$ cat src/rtl/alu_div_seq_if.sv
// Bundle between alu_div_seq, the issue stage and the ALU.
// master: issue stage plus ALU side (drives requests, host ops and ALU results).
// slave:  the divide sequencer.
interface alu_div_seq_if;
  // Divide request and result
  logic        start;
  logic        signed_op;
  logic [31:0] dividend;
  logic [31:0] divisor;
  logic        busy;
  logic        done;
  logic        div0;
  logic [31:0] quotient;
  logic [31:0] remainder;
  // Host pass-through request
  logic [3:0]  host_inst;
  logic [31:0] host_a;
  logic [31:0] host_b;
  logic        host_ci;
  logic        host_gnt;
  // ALU port
  logic [3:0]  alu_inst;
  logic [31:0] alu_a;
  logic [31:0] alu_b;
  logic        alu_ci;
  logic        alu_first;
  logic [31:0] alu_z;
  logic [3:0]  alu_flags;

  modport master (
    output start, signed_op, dividend, divisor,
    output host_inst, host_a, host_b, host_ci,
    output alu_z, alu_flags,
    input  busy, done, div0, quotient, remainder, host_gnt,
    input  alu_inst, alu_a, alu_b, alu_ci, alu_first
  );

  modport slave (
    input  start, signed_op, dividend, divisor,
    input  host_inst, host_a, host_b, host_ci,
    input  alu_z, alu_flags,
    output busy, done, div0, quotient, remainder, host_gnt,
    output alu_inst, alu_a, alu_b, alu_ci, alu_first
  );
endinterface

$ cat src/rtl/alu_div_seq.sv
// Multi-cycle restoring divide sequencer in front of the 32-bit ALU.
// Each of the 32 steps borrows the ALU subtract; when idle the ALU is handed to the host.
// Optional signed support is compiled in with `define ALU_DIV_SIGNED_EN.
module alu_div_seq #(
  parameter logic [3:0] SubInst = 4'h3
) (
  input logic          clk_i,
  input logic          rst_ni,
  alu_div_seq_if.slave bus
);

  localparam int unsigned Steps   = 32;
  localparam logic [4:0]  LastCnt = 5'(Steps - 1);

  localparam logic [1:0] StIdle   = 2'd0;
  localparam logic [1:0] StStep   = 2'd1;
`ifdef ALU_DIV_SIGNED_EN
  localparam logic [1:0] StFixIn  = 2'd2;
  localparam logic [1:0] StFixOut = 2'd3;
`endif

  logic [1:0]  state_q, state_d;
  logic [31:0] q_q, q_d;
  logic [31:0] r_q, r_d;
  logic [31:0] dvs_q, dvs_d;
  logic [4:0]  cnt_q, cnt_d;
  logic [31:0] quot_q, quot_d;
  logic [31:0] rem_q, rem_d;
  logic        done_q, done_d;
  logic        div0_q, div0_d;

`ifdef ALU_DIV_SIGNED_EN
  logic fix_q, fix_d;
  logic neg_quot_q, neg_quot_d;
  logic neg_rem_q, neg_rem_d;
`else
  logic unused_signed;
  assign unused_signed = bus.signed_op;
`endif

  logic [31:0] shift_r;
  logic        ok;
  logic        unused_flags;

  // Partial remainder shifted left with the next dividend bit. If r[31] was set the
  // true value is 33 bits and always >= divisor; ALU_Z is still correct mod 2^32.
  assign shift_r      = {r_q[30:0], q_q[31]};
  assign ok           = bus.alu_flags[1] | r_q[31];
  assign unused_flags = ^{bus.alu_flags[3:2], bus.alu_flags[0]};

  // Next-state logic for the sequencer and result registers
  always_comb begin
    state_d = state_q;
    q_d     = q_q;
    r_d     = r_q;
    dvs_d   = dvs_q;
    cnt_d   = cnt_q;
    quot_d  = quot_q;
    rem_d   = rem_q;
    done_d  = 1'b0;
    div0_d  = 1'b0;
`ifdef ALU_DIV_SIGNED_EN
    fix_d      = fix_q;
    neg_quot_d = neg_quot_q;
    neg_rem_d  = neg_rem_q;
`endif
    case (state_q)
      StIdle: begin
        if (bus.start) begin
          if (bus.divisor == '0) begin
            // Divide by zero resolves immediately, no steps
            quot_d = '1;
            rem_d  = bus.dividend;
            done_d = 1'b1;
            div0_d = 1'b1;
          end else begin
            q_d     = bus.dividend;
            r_d     = '0;
            dvs_d   = bus.divisor;
            cnt_d   = '0;
            state_d = StStep;
`ifdef ALU_DIV_SIGNED_EN
            fix_d = bus.signed_op;
            if (bus.signed_op) state_d = StFixIn;
`endif
          end
        end
      end
      StStep: begin
        r_d   = ok ? bus.alu_z : shift_r;
        q_d   = {q_q[30:0], ok};
        cnt_d = cnt_q + 5'd1;
        if (cnt_q == LastCnt) begin
          state_d = StIdle;
          quot_d  = q_d;
          rem_d   = r_d;
          done_d  = 1'b1;
`ifdef ALU_DIV_SIGNED_EN
          if (fix_q) begin
            state_d = StFixOut;
            quot_d  = quot_q;
            rem_d   = rem_q;
            done_d  = 1'b0;
          end
`endif
        end
      end
`ifdef ALU_DIV_SIGNED_EN
      StFixIn: begin
        // Divide magnitudes; 0x80000000 stays 0x80000000, which is its magnitude unsigned
        q_d        = q_q[31] ? -q_q : q_q;
        dvs_d      = dvs_q[31] ? -dvs_q : dvs_q;
        neg_quot_d = q_q[31] ^ dvs_q[31];
        neg_rem_d  = q_q[31];
        state_d    = StStep;
      end
      StFixOut: begin
        quot_d  = neg_quot_q ? -q_q : q_q;
        rem_d   = neg_rem_q ? -r_q : r_q;
        done_d  = 1'b1;
        state_d = StIdle;
      end
`endif
      default: state_d = StIdle;
    endcase
  end

  // State and datapath registers
  always_ff @(posedge clk_i or negedge rst_ni) begin
    if (!rst_ni) begin
      state_q <= StIdle;
      q_q     <= '0;
      r_q     <= '0;
      dvs_q   <= '0;
      cnt_q   <= '0;
      quot_q  <= '0;
      rem_q   <= '0;
      done_q  <= 1'b0;
      div0_q  <= 1'b0;
    end else begin
      state_q <= state_d;
      q_q     <= q_d;
      r_q     <= r_d;
      dvs_q   <= dvs_d;
      cnt_q   <= cnt_d;
      quot_q  <= quot_d;
      rem_q   <= rem_d;
      done_q  <= done_d;
      div0_q  <= div0_d;
    end
  end

`ifdef ALU_DIV_SIGNED_EN
  // Sign bookkeeping for the signed build
  always_ff @(posedge clk_i or negedge rst_ni) begin
    if (!rst_ni) begin
      fix_q      <= 1'b0;
      neg_quot_q <= 1'b0;
      neg_rem_q  <= 1'b0;
    end else begin
      fix_q      <= fix_d;
      neg_quot_q <= neg_quot_d;
      neg_rem_q  <= neg_rem_d;
    end
  end
`endif

  // ALU mux: host pass-through when idle, divide step otherwise; START beats the host
  always_comb begin
    if (state_q == StIdle) begin
      bus.alu_inst = bus.host_inst;
      bus.alu_a    = bus.host_a;
      bus.alu_b    = bus.host_b;
      bus.alu_ci   = bus.host_ci;
      bus.host_gnt = ~bus.start;
    end else begin
      bus.alu_inst = SubInst;
      bus.alu_a    = shift_r;
      bus.alu_b    = dvs_q;
      bus.alu_ci   = 1'b1;
      bus.host_gnt = 1'b0;
    end
    bus.alu_first = 1'b1;
  end

  assign bus.busy      = (state_q != StIdle);
  assign bus.done      = done_q;
  assign bus.div0      = div0_q;
  assign bus.quotient  = quot_q;
  assign bus.remainder = rem_q;

endmodule

$ cat src/flat_wrapper.sv
// flat-port wrapper written by rule: the top's interface ports become plain ports
module alu_div_seq_flat 
#(
  parameter logic [3:0] SubInst = 4'h3
)
  (clk_i, rst_ni, bus_start, bus_signed_op, bus_dividend, bus_divisor, bus_host_inst, bus_host_a, bus_host_b, bus_host_ci, bus_alu_z, bus_alu_flags, bus_busy, bus_done, bus_div0, bus_quotient, bus_remainder, bus_host_gnt, bus_alu_inst, bus_alu_a, bus_alu_b, bus_alu_ci, bus_alu_first);
  alu_div_seq_if bus_i ();
  input logic clk_i;
  input logic rst_ni;
  input wire logic [$bits(bus_i.start)-1:0] bus_start;
  input wire logic [$bits(bus_i.signed_op)-1:0] bus_signed_op;
  input wire logic [$bits(bus_i.dividend)-1:0] bus_dividend;
  input wire logic [$bits(bus_i.divisor)-1:0] bus_divisor;
  input wire logic [$bits(bus_i.host_inst)-1:0] bus_host_inst;
  input wire logic [$bits(bus_i.host_a)-1:0] bus_host_a;
  input wire logic [$bits(bus_i.host_b)-1:0] bus_host_b;
  input wire logic [$bits(bus_i.host_ci)-1:0] bus_host_ci;
  input wire logic [$bits(bus_i.alu_z)-1:0] bus_alu_z;
  input wire logic [$bits(bus_i.alu_flags)-1:0] bus_alu_flags;
  output wire logic [$bits(bus_i.busy)-1:0] bus_busy;
  output wire logic [$bits(bus_i.done)-1:0] bus_done;
  output wire logic [$bits(bus_i.div0)-1:0] bus_div0;
  output wire logic [$bits(bus_i.quotient)-1:0] bus_quotient;
  output wire logic [$bits(bus_i.remainder)-1:0] bus_remainder;
  output wire logic [$bits(bus_i.host_gnt)-1:0] bus_host_gnt;
  output wire logic [$bits(bus_i.alu_inst)-1:0] bus_alu_inst;
  output wire logic [$bits(bus_i.alu_a)-1:0] bus_alu_a;
  output wire logic [$bits(bus_i.alu_b)-1:0] bus_alu_b;
  output wire logic [$bits(bus_i.alu_ci)-1:0] bus_alu_ci;
  output wire logic [$bits(bus_i.alu_first)-1:0] bus_alu_first;
  assign bus_i.start = bus_start;
  assign bus_i.signed_op = bus_signed_op;
  assign bus_i.dividend = bus_dividend;
  assign bus_i.divisor = bus_divisor;
  assign bus_i.host_inst = bus_host_inst;
  assign bus_i.host_a = bus_host_a;
  assign bus_i.host_b = bus_host_b;
  assign bus_i.host_ci = bus_host_ci;
  assign bus_i.alu_z = bus_alu_z;
  assign bus_i.alu_flags = bus_alu_flags;
  assign bus_busy = bus_i.busy;
  assign bus_done = bus_i.done;
  assign bus_div0 = bus_i.div0;
  assign bus_quotient = bus_i.quotient;
  assign bus_remainder = bus_i.remainder;
  assign bus_host_gnt = bus_i.host_gnt;
  assign bus_alu_inst = bus_i.alu_inst;
  assign bus_alu_a = bus_i.alu_a;
  assign bus_alu_b = bus_i.alu_b;
  assign bus_alu_ci = bus_i.alu_ci;
  assign bus_alu_first = bus_i.alu_first;
  alu_div_seq #(.SubInst(SubInst)) u_core (.clk_i(clk_i), .rst_ni(rst_ni), .bus(bus_i));
endmodule
$ cat config.mk
export PLATFORM = asap7
export DESIGN_NAME = alu_div_seq_flat
export DESIGN_NICKNAME = d
export VERILOG_FILES = /design/src/rtl/alu_div_seq_if.sv /design/src/rtl/alu_div_seq.sv /design/src/flat_wrapper.sv
export SDC_FILE = /design/constraint.sdc
export NUM_CORES = 1
export LEC_CHECK = 0
export BUFFER_PORTS_ARGS = -buffer_cell BUFx2_ASAP7_75t_R
export CORE_MARGIN = 1
export CORE_UTILIZATION = 40
export CORNER = WC
export DETAILED_ROUTE_END_ITERATION = 16
export PLACE_DENSITY = 0.78
export SETUP_SLACK_MARGIN = 30.0
export SLEW_MARGIN = 20
export SYNTH_ARGS = -nofsm -noshare
export SYNTH_HDL_FRONTEND = slang
export SYNTH_SLANG_ARGS = --single-unit
$ cat constraint.sdc
# times in ps, capacitances in fF
create_clock -name clk_i -period 535 [get_ports clk_i]
set_input_delay 80.25 -clock clk_i [delete_from_list [all_inputs] [get_ports clk_i]]
set_output_delay 80.25 -clock clk_i [all_outputs]
set_load 10 [all_outputs]
$ cat asap7_excerpts/config.mk
# From asap7/config.mk (excerpt)
# A value set with ?= is a default, which the design's own settings replace.
export DONT_USE_CELLS          = *x1p*_ASAP7* *xp*_ASAP7*
export DONT_USE_CELLS          += SDF* ICG*
export MIN_ROUTING_LAYER       ?= M2
export MIN_CLK_ROUTING_LAYER   ?= M4
export MAX_ROUTING_LAYER       ?= M7
$ cat asap7_excerpts/tech.lef
# From asap7/lef/asap7_tech_1x_201209.lef (excerpt)
LAYER M2
  TYPE ROUTING ;
  DIRECTION HORIZONTAL ;
  WIDTH 0.018 ;
  PITCH 0.045 0.036 ;
END M2
LAYER M3
  TYPE ROUTING ;
  DIRECTION VERTICAL ;
  PITCH 0.036 ;
  WIDTH 0.018 ;
END M3
LAYER M4
  TYPE ROUTING ;
  DIRECTION HORIZONTAL ;
  PITCH 0.048 ;
  WIDTH 0.024 ;
END M4
LAYER M5
  TYPE ROUTING ;
  DIRECTION VERTICAL ;
  PITCH 0.048 ;
  WIDTH 0.024 ;
END M5
LAYER M6
  TYPE ROUTING ;
  DIRECTION HORIZONTAL ;
  PITCH 0.064 ;
  WIDTH 0.032 ;
END M6
LAYER M7
  TYPE ROUTING ;
  DIRECTION VERTICAL ;
  PITCH 0.064 ;
  WIDTH 0.032 ;
  TYPE ROUTING ;
  DIRECTION VERTICAL ;
END M7
# From asap7/lef/asap7sc7p5t_28_R_1x_220121a.lef (excerpt)
SITE asap7sc7p5t
  CLASS CORE ;
  SIZE 0.054 BY 0.270 ;
END asap7sc7p5t
$ cat asap7_excerpts/setRC.tcl
# From asap7/setRC.tcl (excerpt)
# kohm/um and fF/um, for estimates until the routed wires are extracted.
set_layer_rc -layer M2 -resistance 4.62311E-02 -capacitance 1.84542E-01
set_layer_rc -layer M3 -resistance 3.63251E-02 -capacitance 1.53955E-01
set_layer_rc -layer M4 -resistance 2.03083E-02 -capacitance 1.89434E-01
set_layer_rc -layer M5 -resistance 1.93005E-02 -capacitance 1.71593E-01
set_layer_rc -layer M6 -resistance 1.18619E-02 -capacitance 1.76146E-01
set_layer_rc -layer M7 -resistance 1.25311E-02 -capacitance 1.47030E-01
set_wire_rc -signal -resistance 3.23151E-02 -capacitance 1.73323E-01
set_wire_rc -clock -resistance 5.13971E-02 -capacitance 1.44549E-01
$ cat asap7_excerpts/cells.lib
/* Parts of the Liberty data used for synthesis and timing (excerpt, values as in the source). It
   holds, for a selection of cell families, the type with the most instances after synthesis (run
   1). It also covers part of the worst setup path after synthesis (run 1). Delay tables are given
   for some arcs of that path. The other tables are samples, cut to their first index points. All
   files have the units and conditions of the first. Everything else is left out. */
/* asap7/lib/NLDM/asap7sc7p5t_AO_RVT_SS_nldm_211120.lib.gz */
library (asap7sc7p5t_AO_RVT_SS_nldm_211120) {
  delay_model : table_lookup;
  capacitive_load_unit (1,ff);
  leakage_power_unit : "1pW";
  time_unit : "1ps";
  voltage_unit : "1V";
  nom_temperature : 100;
  nom_voltage : 0.63;
  operating_conditions (PVT_0P63V_100C) {
    process : 1;
    temperature : 100;
    voltage : 0.63;
  }
  power_lut_template (power_template_7x7_x1) {
    variable_1 : input_transition_time;
    variable_2 : total_output_net_capacitance;
  }
  cell (AO21x1_ASAP7_75t_R) {
    area : 0.08748;
    leakage_power () {
      value : 1595.57;
    }
    pin (Y) {
      direction : output;
      function : "(A1 * A2) + (B)";
      internal_power () {
        related_pin : "B";
        when : "(!A1 * !A2)";
        rise_power (power_template_7x7_x1) {
          index_1 ("5, 10, 20");
          index_2 ("0.72, 1.44");
          values ( \
            "0.0825674, 0.085276", \
            "0.0801757, 0.0829891", \
            "0.0757783, 0.0782676" \
          );
        }
      }
    }
    pin (A1) {
      direction : input;
      capacitance : 0.514506;
    }
    pin (A2) {
      direction : input;
      capacitance : 0.528252;
    }
    pin (B) {
      direction : input;
      capacitance : 0.529141;
    }
  }
}
/* asap7/lib/NLDM/asap7sc7p5t_INVBUF_RVT_SS_nldm_220122.lib.gz */
library (asap7sc7p5t_INVBUF_RVT_SS_nldm_211120) {
  lu_table_template (delay_template_7x7_x1) {
    variable_1 : input_net_transition;
    variable_2 : total_output_net_capacitance;
  }
  cell (BUFx3_ASAP7_75t_R) {
    area : 0.08748;
    pin (Y) {
      direction : output;
      function : "A";
      timing () {
        related_pin : "A";
        timing_sense : positive_unate;
        timing_type : combinational;
        cell_rise (delay_template_7x7_x1) {
          index_1 ("5, 10, 20, 40, 80, 160, 320");
          index_2 ("1.44, 2.88, 5.76, 11.52, 23.04, 46.08, 92.16");
          values ( \
            "21.6123, 25.3873, 32.0785, 44.7256, 69.5331, 118.873, 217.384", \
            "23.3848, 27.1437, 33.8478, 46.5008, 71.3093, 120.657, 219.173", \
            "27.1431, 30.8771, 37.5719, 50.2205, 75.0318, 124.384, 222.905", \
            "33.8486, 37.6256, 44.2903, 56.9299, 81.7746, 131.14, 229.669", \
            "43.5504, 47.4832, 54.324, 67.0602, 91.8163, 141.166, 239.709", \
            "57.0291, 61.3566, 68.4197, 81.1013, 105.991, 155.123, 253.688", \
            "75.1665, 80.082, 87.7301, 100.672, 125.284, 174.562, 273.628" \
          );
        }
      }
    }
    pin (A) {
      direction : input;
      capacitance : 0.587707;
    }
  }
  cell (INVx1_ASAP7_75t_R) {
    area : 0.04374;
    leakage_power () {
      value : 707.158;
    }
    pin (Y) {
      direction : output;
      function : "!A";
    }
    pin (A) {
      direction : input;
      capacitance : 0.578766;
    }
  }
}
/* asap7/lib/NLDM/asap7sc7p5t_SEQ_RVT_SS_nldm_220123.lib */
library (asap7sc7p5t_SEQ_RVT_SS_nldm_220123) {
  power_lut_template (passive_power_template_7x1) {
    variable_1 : input_transition_time;
  }
  cell (DFFASRHQNx1_ASAP7_75t_R) {
    area : 0.37908;
    leakage_power () {
      value : 4004.39;
    }
    pin (QN) {
      direction : output;
      function : "IQN";
    }
    pin (CLK) {
      direction : input;
      capacitance : 0.433982;
      internal_power () {
        when : "(!D * !RESETN * !SETN * !QN)";
        rise_power (passive_power_template_7x1) {
          index_1 ("5, 10, 20");
          values ( \
            "0.212268, 0.210696, 0.208206" \
          );
        }
      }
    }
    pin (D) {
      direction : input;
      capacitance : 0.527811;
    }
    pin (RESETN) {
      direction : input;
      capacitance : 0.704025;
    }
    pin (SETN) {
      direction : input;
      capacitance : 1.02641;
    }
    ff (IQN,IQNN) {
      clear : "!SETN";
      clocked_on : "CLK";
      next_state : "!D";
      preset : "!RESETN";
    }
  }
}
/* asap7/lib/NLDM/asap7sc7p5t_SIMPLE_RVT_SS_nldm_211120.lib.gz */
library (asap7sc7p5t_SIMPLE_RVT_SS_nldm_211120) {
  lu_table_template (delay_template_7x7_x1) {
    variable_1 : input_net_transition;
    variable_2 : total_output_net_capacitance;
  }
  cell (AND2x4_ASAP7_75t_R) {
    area : 0.1458;
    pin (Y) {
      direction : output;
      function : "(A * B)";
      timing () {
        related_pin : "A";
        timing_sense : positive_unate;
        timing_type : combinational;
        cell_fall (delay_template_7x7_x1) {
          index_1 ("5, 10, 20, 40, 80, 160, 320");
          index_2 ("2.88, 5.76, 11.52, 23.04, 46.08, 92.16, 184.32");
          values ( \
            "28.6154, 33.2683, 41.2069, 55.7248, 83.9237, 139.918, 251.681", \
            "30.2668, 34.9419, 42.8763, 57.4039, 85.6072, 141.6, 253.367", \
            "33.8165, 38.4801, 46.4199, 60.959, 89.1822, 145.18, 256.948", \
            "41.166, 45.7894, 53.7064, 68.2705, 96.4793, 152.477, 264.248", \
            "52.9337, 57.8123, 65.9665, 80.587, 108.803, 164.814, 276.547", \
            "68.7094, 74.0895, 82.6853, 97.5509, 125.807, 181.814, 293.544", \
            "90.0822, 96.0803, 105.4, 120.829, 149.275, 205.306, 317.226" \
          );
        }
      }
    }
    pin (A) {
      direction : input;
      capacitance : 0.952813;
    }
    pin (B) {
      direction : input;
      capacitance : 0.914873;
    }
  }
  cell (OR4x1_ASAP7_75t_R) {
    area : 0.10206;
    pin (Y) {
      direction : output;
      function : "(A) + (B) + (C) + (D)";
      timing () {
        related_pin : "D";
        timing_sense : positive_unate;
        timing_type : combinational;
        cell_fall (delay_template_7x7_x1) {
          index_1 ("5, 10, 20, 40, 80, 160, 320");
          index_2 ("0.72, 1.44, 2.88, 5.76, 11.52, 23.04, 46.08");
          values ( \
            "56.8821, 63.1783, 73.3117, 90.016, 119.582, 175.923, 287.422", \
            "57.9101, 64.2198, 74.318, 91.0416, 120.609, 176.954, 288.462", \
            "59.705, 66.0229, 76.118, 92.8381, 122.403, 178.752, 290.258", \
            "62.8918, 69.2171, 79.3043, 96.0238, 125.631, 181.93, 293.455", \
            "68.3739, 74.7798, 84.9038, 101.72, 131.353, 187.615, 299.114", \
            "75.2236, 81.9544, 92.5313, 109.861, 140.027, 196.596, 308.073", \
            "85.4376, 92.6479, 103.887, 121.816, 152.666, 209.758, 321.758" \
          );
        }
      }
    }
    pin (A) {
      direction : input;
      capacitance : 0.553988;
    }
    pin (B) {
      direction : input;
      capacitance : 0.50988;
    }
    pin (C) {
      direction : input;
      capacitance : 0.505853;
    }
    pin (D) {
      direction : input;
      capacitance : 0.524946;
    }
  }
}
# == Yosys cells after proc, flatten, opt, wreduce, memory -nomap -nowiden ==
# Index checks and enable logic that the tools add are counted.
# classes
reduce_logical,8
bitwise_logic,3
n_mux,32
eq_ne,6
addsub,1
# op_table
cell,count
$mux 32,13
$pmux 32 s2,4
$logic_not 32->1,1
$mux 5,2
$pmux 5 s2,1
$reduce_and 3->1,3
$mux 1,6
$mux 2,3
$add 5x1->5 const B,1
$eq 5x5->1 const B,1
$mux 4,1
$ne 2x1->1 const B,2
$ne 2x2->1 const B,2
$pmux 2 s2,1
$reduce_and 4->1,1
$reduce_bool 2->1,2
$eq 2x1->1 const B,1
$logic_not 2->1,1
$not 1->1,2
$pmux 1 s2,1
$or 1x1->1,1
# totals
input_bits,173
register_bits,169
out_inout_bits,138

# == Depth between registers and ports, before layout ==
# Gate-level depths: netlist (run 1).
# depth
ltp_word,4
mapped_depth,8
mapped_depth_nobuf,6

# == Least setup slack after synthesis (run 1) ==
# Ideal clock, no wire load.
# synth_timing
path_type,input -> register
startpoint,input port bus_divisor[13]
endpoint,register u_core.rem_q[10] (netlist: u_core.bus.remainder[10])
slack_ps,48.7
t_arrival_ps,452.1
t_required_ps,500.8
cell_stages,8
setup_ps,34.2
cell_sequence,OR4x1 > OR5x1 > OR5x1 > BUFx2 > AND2x4 > INVx3 > BUFx3 > AO22x2
# synth_via
elab_chain_cells,3
# synth_lines
element,line_no,text
from (decl),flat_wrapper.sv:13,input wire logic [$bits(bus_i.divisor)-1:0] bus_divisor;
$logic_not 32->1,alu_div_seq.sv:70,if (bus.divisor == '0) begin
$ne 2x1->1 (no line),n/a,
$reduce_and 4->1 (no line),n/a,
to (signal assigned),alu_div_seq.sv:147,rem_q <= rem_d;
to (decl),alu_div_seq.sv:28,"logic [31:0] rem_q, rem_d;"
# Every way passes these cells.
# A chain may end at the register's enable or synchronous reset.

# == Worst setup path after layout (run 1) ==
# layout_timing
startpoint,register u_core.state_q[0]
endpoint,output port bus_alu_a[28]
# layout_via
elab_chain_cells,2
# layout_lines
element,line_no,text
from (decl),alu_div_seq.sv:22,"logic [1:0] state_q, state_d;"
from (signal assigned),alu_div_seq.sv:131,state_q <= StIdle;
from (signal assigned),alu_div_seq.sv:141,state_q <= state_d;
$logic_not 2->1,alu_div_seq.sv:170,if (state_q == StIdle) begin
$mux 32,alu_div_seq.sv:170,
to (decl),flat_wrapper.sv:27,output wire logic [$bits(bus_i.alu_a)-1:0] bus_alu_a;
# Every way passes these cells.

# == Use of the excerpt's cells after synthesis (run 1) ==
# synth_cell_usage
cell,count,total_area_um2
DFFASRHQNx1,168,63.685
INVx1,167,7.305
AO21x1,95,8.311
BUFx3,9,0.787
OR4x1,5,0.510
AND2x4,1,0.146
types not in the excerpt (25),390,45.942
all cells,835,126.686

# == Cell delays on the worst setup path before layout (run 1) ==
# Ideal clock, no wire load.
# synth_path_start
path_type,input -> register
port_arrival_ps,80.2
# synth_arcs
cell,pins,edge_in_out,in_slew_ps,load_fF,cell_delay_ps
OR4x1,D->Y,fall->fall,0.0,0.47,53.7
OR5x1,E->Y,fall->fall,19.7,1.00,76.4
OR5x1,E->Y,fall->fall,29.3,0.51,73.0
BUFx2,A->Y,fall->fall,23.7,3.74,41.3
AND2x4,A->Y,fall->fall,26.0,5.20,39.8
INVx3,A->Y,fall->rise,21.3,3.33,17.8
BUFx3,A->Y,rise->rise,21.5,4.71,35.6
AO22x2,A1->Y,rise->rise,28.6,0.53,34.2
# synth_capture
t_arrival_ps,452.1
t_required_ps,500.8
slack_ps,48.7

==> results.txt, run 1 <==
----------------------------------------------------
[Status]
  Result of the run ... completed

[Logic synthesis]
  FFs w/ async S/R, synth ... 1.00
  Leading cell types by total area after synthesis ... DFFASRHQNx1 50%, AO222x2 8.8%, AO21x1 6.6%, INVx1 5.8%, AND2x2 4.6%
  Area leader, netlist ... DFFASRHQNx1
  Most frequent cell after synthesis ... DFFASRHQNx1
  Register bit count reported by yosys ... 168
  Synth warn ... 1
  Fraction of the yosys area taken by sequential cells ... 0.503
  Fraction of post-synthesis cell area in the top cell type by area ... 0.503
  Top cells by instance count after synthesis ... 168 x DFFASRHQNx1, 167 x INVx1, 95 x AO21x1
  Gate count of the mapped netlist ... 835
  Per-instance average area after synthesis ... 0.152 µm²
  Unique cell type count in the Yosys netlist ... 31
  Prevailing post-synth register cell ... DFFASRHQNx1
  Synthesized cell area ... 127 µm²

[Setup path]
  Largest incremental delay on the critical path ... 103 ps
  Category of the worst setup path capture point ... output port
  Slack of the worst reg-to-reg path ... 39 ps
  Startpoint type of the worst setup path ... register
  Worst path top cell family by delay ... buffers and inverters
  Critical Path, Cell by Cell ... BUFx6f -> BUFx16f -> NOR2x1 -> AO21x1 -> BUFx4f
  Crit-path max FO ... 22
  Worst EP arrival ... 434 ps
  Count of buffer and inverter cells on the critical path ... 3
  Cell with the largest stage delay on the worst path ... DFFASRHQNx1
  Data required time at the worst endpoint ... 455 ps
  Crit Path Category ... reg -> out

[Job]
  Max cap viols ... 0

[Layout]
  Number of antenna diodes ... 0
  Area delta synth->final ... 40.6%
  NumNets Final ... 1566
  Fill count ... 1472
  Fraction of final layout cells sized beyond drive strength 1 ... 0.494
  Post-Route Utilization ... 0.571

[GRT]
  Global routing usage on M3 ... 0.211
  Global-route track usage on M4 ... 0.0456
  Vias in the first global route ... 10200
  Largest net degree at the start of global routing ... 82
  Most Crowded Layer GR ... M2
  Overall global routing resource usage ... 0.107
  Wire length of the first global-routing pass ... 5330 µm
  M2 Use GR ... 0.239
  Total gr overflow ... 0

[Clock network]
  H-tree level count ... 4
  Inserted Clock Buffers ... 17
  Clock Tree Root ... BUFx4
  Reg clk slew, reported paths ... 27 ps
  Worst-Skew Late Latency ... 127 ps
  Clock tree from TritonCTS ... built
  CTS Buffer Depth ... 2
  Clock net sink count ... 168

[Placement]
  Post-DP HPWL ... 2450 µm
  GPL Wtd Cong ... 0.576
  Total of buffers placed on input and output ports ... 305

[STA]
  Fraction of the cycle the final worst path needs ... 0.961
  Setup violators final ... 0
  Top achievable clock speed ... 1940 MHz
  Setup repair after global routing missed its margin ... true
  Sum of negative setup slack ... 0 ps
  Headroom to the max-slew limit ... 0.430
  Count of pins over their slew limit ... 0
  Final min period ... 514 ps
  Transition at the pin with the smallest max-transition slack ... 182 ps
  Worst Skew ... 8.43 ps
  Final hold violation count ... 0

[Power and ir drop]
  Max rail drop VDD ... 3.61 mV
  Fraction of power spent switching nets ... 0.468
  Internal power ... 0.00107 W
  Standby leakage power ... 1910 nW
  Power per cell area ... 11400 nW/µm²
  Share of power burned in the clock network ... 0.124
  Power spent charging and discharging nets ... 0.000947 W
  Proportion of power drawn by flip-flops and latches ... 0.267
  Combinational cell fraction of total power ... 0.609

[Detailed routing]
  Routed wirelength normalized by instance count ... 2.31 µm
  Drt pass-1 iters ... 5
  DR vias ... 10900
  Count of unresolved DRC violations after routing ... 0
  Number of vias per cell ... 7.12
  Detailed-route wire length ... 3550 µm
  Final antenna-violating net count ... 0
  Starting DRC count in detailed routing ... 508

[Floorplan]
  Effective utilization at floorplan ... 0.406
  Area of the core region ... 312 µm²
  Die extent in y ... 19.8 µm
  Area of the die ... 392 µm²
  Io pins ... 311
  Rows ... 65
  Die width ... 19.8 µm

[Worst hold path]
  Worst hold-check path type ... in -> async

----------------------------------------------------
-- final cells by class --
class,count,area [µm²],area share
sequential,168,63.7,0.358
multi-input combinational,424,50.7,0.284
timing repair buffer,445,39.2,0.220
inverter,168,7.42,0.0417
tie,169,7.39,0.0415
clock buffer,20,3.82,0.0214
tap,130,3.79,0.0213
clock inverter,12,2.19,0.0123
-- through the flow --
step	instance area (µm²)	cells	hold slack [ps]	power, W	setup WS, ps
after floorplan	134	1003	52.0	0.00144	48.7
after global placement	158	1394	81.9	0.00164	15.4
after detailed placement	158	1394	82.7	0.00164	12.6
after CTS	175	1526	0.546	0.00198	19.4
after global routing	178	1536	8.65	0.00208	9.81
final	178	1536	17.4	0.00202	20.7
-- path summary, 6_finish.rpt --
kind / cells after the start / from / to
setup / recovery: 5 / u_core.state_q[0] / bus_alu_a[28]
hold / removal: 3 / rst_ni / u_core.bus.remainder[15]
setup reg to reg: 7 / u_core.state_q[0] / u_core.bus.remainder[20]
hold reg to reg: 1 / u_core.q_q[10] / u_core.bus.quotient[11]
max in group asynchronous: 4 / rst_ni / u_core.bus.quotient[0]
min in group clk_i: 3 / bus_divisor[11] / u_core.dvs_q[11]
-- power groups by stage --
stage / registers, W / logic, W / clock network, W
final: 0.000540 / 0.00123 / 0.000252
after floorplan: 0.000534 / 0.000903 / 0
after global placement: 0.000541 / 0.00110 / 0
after CTS: 0.000537 / 0.00119 / 0.000254
after detailed placement: 0.000543 / 0.00110 / 0
after global routing: 0.000547 / 0.00127 / 0.000263
-- routing by layer --
metal  routed length [µm]  up-vias
M1                      -     3903
M2                   1200     5906
M3                   1690      982
M4                    519      145
M5                    136        0
M6                      0        0
M7                      0        -
-- kinds of logic (layout without fill, tap and decap cells) --
| kind of cell | after synthesis | in the layout | share of synthesized area |
|---|---|---|---|
| AOI/OAI and AO/OA | 265 | 265 | 0.281 |
| xor gates and xnor gates | 2 | 2 | 0.00253 |
| buffers and inverters | 242 | 645 | 0.102 |
| DFF | 168 | 168 | 0.503 |
| other | 1 | 169 | 0.000345 |
| and+or+nand+nor | 157 | 157 | 0.112 |
-- worst reg2reg max path, stage delays in order (launching register included) --
cell	delay [ps]
DFFASRHQNx1	103
BUFx3	48
INVx4	27
BUFx2	37
AND3x1	39
BUFx6f	61
AO222x2	114
AO22x2	34
-- registers in the layout, indices dropped and copies added, names as in the netlist --
| signal | flops |
|---|---|
| u_core.bus.div0 | 1 |
| u_core.bus.done | 1 |
| u_core.bus.quotient | 32 |
| u_core.bus.remainder | 32 |
| u_core.cnt_q | 5 |
| u_core.dvs_q | 32 |
| u_core.q_q | 32 |
| u_core.r_q | 32 |
| u_core.state_q | 1 |
-- timing repair --
item | 4_1_cts | 5_1_grt
endpoints found under the setup margin | 71 | 69
resized for setup | 155 | 56
pin swaps | 0 | 2
hold endpoints to repair | 172 | 8
setup buffers | 5 | 2
cloned | 1 | 4
hold buffers | 94 | 4
-- cell usage in the layout, fill, tap and decap left out, types with 3 or more instances in the layout --
cell	Yosys	layout
AND2x2	67	67
AND3x1	33	33
AO21x1	95	95
AO222x2	64	64
AO22x2	29	29
AOI22x1	32	32
BUFx10	0	17
BUFx12f	0	5
BUFx2	64	345
BUFx3	9	16
BUFx4f	1	22
BUFx6f	0	51
BUFx8	0	4
CKINVDCx6p67	0	4
DFFASRHQNx1	168	168
INVx1	167	166
INVx3	1	3
INVx6	0	3
NAND2x1	6	4
NAND2x2	1	3
NOR2x1	32	23
NOR2x2	0	9
OA21x2	3	3
OA222x2	32	32
OR2x2	4	4
OR4x1	5	5
OR5x1	5	5
TIEHIx1	1	169
(Power assumes the default switching activity.)
==> run 2: changes to the inputs <==
Settings changed: CELL_PAD_IN_SITES_DETAIL_PLACEMENT from default to 0, CELL_PAD_IN_SITES_GLOBAL_PLACEMENT from default to 1, PLACE_DENSITY 0.78 to 0.92.
==> results.txt, run 2 (synthesis gave the netlist of run 1 again) <==
----------------------------------------------------
[Detailed routing]
  DR vias ... 11200
  Routed wirelength normalized by instance count ... 2.43 µm
  Starting DRC count in detailed routing ... 221
  Count of unresolved DRC violations after routing ... 0
  Drt pass-1 iters ... 4
  Detailed-route wire length ... 3780 µm
  Number of vias per cell ... 7.23
  Final antenna-violating net count ... 0

[STA]
  Count of pins over their slew limit ... 0
  Top achievable clock speed ... 1880 MHz
  Sum of negative setup slack ... 0 ps
  Transition at the pin with the smallest max-transition slack ... 187 ps
  Worst Skew ... 9.90 ps
  Setup violators final ... 0
  Headroom to the max-slew limit ... 0.416
  Fraction of the cycle the final worst path needs ... 0.994
  Final min period ... 532 ps
  Final hold violation count ... 0
  Setup repair after global routing missed its margin ... true

[Layout]
  Fill count ... 1465
  Leading cell type in the layout, fill and taps excluded ... BUFx2
  Number of antenna diodes ... 0
  NumNets Final ... 1583
  Sequential cell area ... 63.7 µm²
  Final non-filler cell area ... 183 µm²
  Most frequent cells in the layout ... 344 x BUFx2, 169 x TIEHIx1, 168 x DFFASRHQNx1
  Fraction of final layout cells sized beyond drive strength 1 ... 0.507
  Area delta synth->final ... 44.7%
  Area used by multi-input combinational logic ... 52.1 µm²

[Clock network]
  Clock net sink count ... 168
  Inserted Clock Buffers ... 17
  Worst-Skew Late Latency ... 129 ps
  CTS Buffer Depth ... 2
  Clock tree from TritonCTS ... built
  Clock Tree Root ... BUFx4
  Reg clk slew, reported paths ... 29 ps
  H-tree level count ... 4

[Setup path]
  Category of the worst setup path capture point ... output port
  Data required time at the worst endpoint ... 455 ps
  Cell with the largest stage delay on the worst path ... DFFASRHQNx1
  Startpoint type of the worst setup path ... register
  Worst EP arrival ... 452 ps
  Critical Path, Cell by Cell ... BUFx6f -> BUFx16f -> NOR2x1 -> AO21x1 -> BUFx4f
  FF-to-FF Start ... u_core.state_q[0]
  Slack of the worst reg-to-reg path ... 37 ps
  Critical path origin ... u_core.state_q[0]
  Crit Path Category ... reg -> out
  Crit-path max FO ... 33
  Largest incremental delay on the critical path ... 91 ps

[Power and ir drop]
  Max rail drop VDD ... 2.90 mV
  Power per cell area ... 11400 nW/µm²
  Standby leakage power ... 2090 nW
  Total power after layout ... 0.00209 W

[GRT]
  Overall global routing resource usage ... 0.114
  Largest net degree at the start of global routing ... 46
  Most Crowded Layer GR ... M2
  Total gr overflow ... 0
  M2 Use GR ... 0.255
  Vias in the first global route ... 10400
  Global routing usage on M3 ... 0.223
  Global-route track usage on M4 ... 0.0495
  Wire length of the first global-routing pass ... 5590 µm

[Worst hold path]
  Worst hold-check path type ... in -> async

[Floorplan]
  Area of the die ... 392 µm²
  Effective utilization at floorplan ... 0.406
  Rows ... 65
  Die width ... 19.8 µm
  Die extent in y ... 19.8 µm
  Io pins ... 311
  Area of the core region ... 312 µm²

[Job]
  Max cap viols ... 0

[Status]
  Result of the run ... completed

[Placement]
  Placed inst area ... 158 µm²
  Total of buffers placed on input and output ports ... 305
  Post-DP HPWL ... 2500 µm
  GPL Wtd Cong ... 0.570

----------------------------------------------------
==> run 2: layout make-up <==
| class | instances | area share |
|---|---|---|
| clock buffer | 18 | 0.0188 |
| clock inverter | 14 | 0.0135 |
| inverter | 168 | 0.0408 |
| multi-input combinational | 424 | 0.284 |
| sequential | 168 | 0.347 |
| tap | 130 | 0.0207 |
| tie | 169 | 0.0403 |
| timing repair buffer | 462 | 0.234 |
==> run 2: final timing paths <==
check,end,cells past startpoint
max in group asynchronous,u_core.bus.remainder[17],4
hold reg to reg,u_core.bus.quotient[15],1
setup / recovery,bus_alu_a[11],5
min in group clk_i,u_core.dvs_q[11],3
setup reg to reg,u_core.bus.remainder[5],8
hold / removal,u_core.bus.quotient[23],3
==> run 2: report_power, final <==
group	switching, W	internal (W)
clock	0.000129	0.000120
sequential	0.0000786	0.000464
combinational	0.000770	0.000524
total	0.000977	0.00111
==> run 2: critical path, delay by kind of cell, from the launching register on <==
family	cells	cell delay [ps]
buffers and inverters	3	125
DFF	1	91
and+or+nand+nor	1	35
AOI/OAI and AO/OA	1	40
==> run 2: metrics by stage <==
stage,instances,setup WS (ps),utilization,hold WS (ps)
after floorplan,1003,48.7,-,52.0
after global placement,1394,15.0,0.507,81.1
after detailed placement,1394,10.6,0.507,82.9
after CTS,1543,6.52,0.572,0.0139
after global routing,1553,-8.53,0.588,2.24
final,1553,3.08,0.588,5.68
==> run 2: what timing repair did <==
item	in CTS	in global routing
hold endpoints to repair	162	1
endpoints found under the setup margin	71	96
pin swaps	0	8
gates cloned	9	4
setup buffers	10	5
hold buffers	98	1
gates resized for setup	220	90
==> run 2: layer usage <==
| metal | vias to the layer above | wire length (µm) |
|---|---|---|
| M1 | 3937 | - |
| M2 | 6127 | 1270 |
| M3 | 1010 | 1790 |
| M4 | 160 | 560 |
| M5 | 0 | 157 |
| M6 | 0 | 0 |
| M7 | - | 0 |
==> run 3: changes to the inputs <==
Clock period 535 ps to 690 ps, I/O delays scaled along.
==> results.txt, run 3 (synthesis gave the netlist of run 1 again) <==
----------------------------------------------------
[Clock network]
  Clock tree from TritonCTS ... built
  Worst-Skew Late Latency ... 125 ps
  Reg clk slew, reported paths ... 26 ps
  Clock Tree Root ... BUFx4
  Inserted Clock Buffers ... 17
  CTS Buffer Depth ... 2
  H-tree level count ... 4
  Clock net sink count ... 168

[Layout]
  Area delta synth->final ... 27.6%
  Fill count ... 1613
  Fraction of final layout cells sized beyond drive strength 1 ... 0.437
  Most frequent cells in the layout ... 314 x BUFx2, 169 x TIEHIx1, 168 x DFFASRHQNx1
  NumNets Final ... 1448
  Area used by multi-input combinational logic ... 50.0 µm²
  Leading cell type in the layout, fill and taps excluded ... BUFx2
  Sequential cell area ... 63.7 µm²
  Number of antenna diodes ... 0

[GRT]
  Global routing usage on M3 ... 0.195
  Largest net degree at the start of global routing ... 95
  Overall global routing resource usage ... 0.102
  Most Crowded Layer GR ... M2
  Wire length of the first global-routing pass ... 5050 µm
  Vias in the first global route ... 9620
  Global-route track usage on M4 ... 0.0474
  Total gr overflow ... 0
  M2 Use GR ... 0.231

[Detailed routing]
  Drt pass-1 iters ... 4
  Final antenna-violating net count ... 0
  Detailed-route wire length ... 3360 µm
  DR vias ... 10300
  Count of unresolved DRC violations after routing ... 0
  Number of vias per cell ... 7.26
  Starting DRC count in detailed routing ... 295
  Routed wirelength normalized by instance count ... 2.37 µm

[STA]
  Top achievable clock speed ... 1590 MHz
  Headroom to the max-slew limit ... 0.252
  Count of pins over their slew limit ... 0
  Transition at the pin with the smallest max-transition slack ... 239 ps
  Worst Skew ... 9.53 ps
  Setup repair after global routing missed its margin ... false
  Setup violators final ... 0
  Sum of negative setup slack ... 0 ps
  Fraction of the cycle the final worst path needs ... 0.913
  Final hold violation count ... 0
  Worst Slack Setup Final ... 60.2 ps
  Final min period ... 630 ps

[Job]
  Max cap viols ... 0

[Setup path]
  Startpoint type of the worst setup path ... register
  Crit Path Category ... reg -> out
  Crit-path max FO ... 42
  Critical R2R Capture ... u_core.bus.remainder[19]
  Worst path top cell family by delay ... buffers and inverters
  Worst EP arrival ... 526 ps
  Critical path origin ... u_core.state_q[0]
  Cell with the largest stage delay on the worst path ... DFFASRHQNx1
  WP depth ... 5
  Category of the worst setup path capture point ... output port
  Largest incremental delay on the critical path ... 100 ps
  Critical Path, Cell by Cell ... BUFx6f -> BUFx3 -> NOR2x1 -> AO21x1 -> BUFx2
  Slack of the worst reg-to-reg path ... 103 ps
  FF-to-FF Start ... u_core.state_q[0]
  Data required time at the worst endpoint ... 587 ps
  Count of buffer and inverter cells on the critical path ... 3
  End point of the critical path ... bus_alu_a[4]
  Cells on worst reg2reg path ... 8

[Power and ir drop]
  Max rail drop VDD ... 2.10 mV
  Power per cell area ... 8980 nW/µm²
  Standby leakage power ... 1560 nW

[Floorplan]
  Io pins ... 311
  Area of the core region ... 312 µm²
  Die extent in y ... 19.8 µm
  Rows ... 65
  Effective utilization at floorplan ... 0.406
  Die width ... 19.8 µm
  Area of the die ... 392 µm²

[Worst hold path]
  Worst hold-check path type ... in -> reg

[Placement]
  Pre-CTS worst setup slack ... 71.6 ps
  Total of buffers placed on input and output ports ... 305
  GPL Wtd Cong ... 0.567
  Post-DP HPWL ... 2420 µm

[Status]
  Result of the run ... completed

----------------------------------------------------
run 3: worst min-delay path by stage:
stage	from	slack [ps]	endpoint	cells past startpoint
floorplan	rst_ni	75	u_core.bus.div0	0
global placement	u_core.q_q[12]	81	u_core.bus.quotient[13]	1
detailed placement	u_core.q_q[4]	82	u_core.bus.quotient[5]	1
CTS	bus_divisor[11]	11	u_core.dvs_q[11]	2
global route	bus_divisor[11]	8	u_core.dvs_q[11]	2
finish	bus_divisor[11]	15	u_core.dvs_q[11]	2
run 3: layer usage:
metal	part of all wire	routed length, µm
M2	0.35	1180
M3	0.45	1520
M4	0.15	515
M5	0.043	146
M6	0	0
M7	0	0
run 3: metrics by stage:
step	cell area, µm²	hold WS [ps]	instances	total power [W]	utilization
after floorplan	134	75.3	1003	0.00111	-
after global placement	156	81.4	1382	0.00126	0.501
after detailed placement	156	82.3	1382	0.00127	0.501
after CTS	161	11.0	1412	0.00145	0.517
after global routing	162	7.73	1415	0.00149	0.519
final	162	15.1	1415	0.00145	0.519
run 3: worst register-to-register path, stage delays in order, from the launching register on:
cell         delay, ps
DFFASRHQNx1        100
BUFx6f              38
BUFx2               35
BUFx3               59
NAND2x1             24
OR5x1               70
AND2x4              69
INVx3               95
AO22x2              62
run 3: timing repair:
action                                  in CTS  in global routing
resized for setup                            1                  0
endpoints found under the hold margin        2                  0
endpoints found under the setup margin      38                 24
hold buffers                                 1                  0
setup buffers                                0                  2
run 3: report_power, final:
group	internal (W)	switching [W]	total, W
clock network	0.0000978	0.0000831	0.000181
logic	0.000295	0.000557	0.000853
registers	0.000360	0.0000568	0.000417
run 3: area by class of cell:
cell class                      count  area share
Timing Repair Buffer              327       0.153
Clock inverter                      7     0.00343
Multi-Input combinational cell    424       0.309
Inverter                          168      0.0457
Tap cell                          130      0.0234
Sequential cell                   168       0.394
Clock buffer                       22      0.0252
Tie cell                          169      0.0457
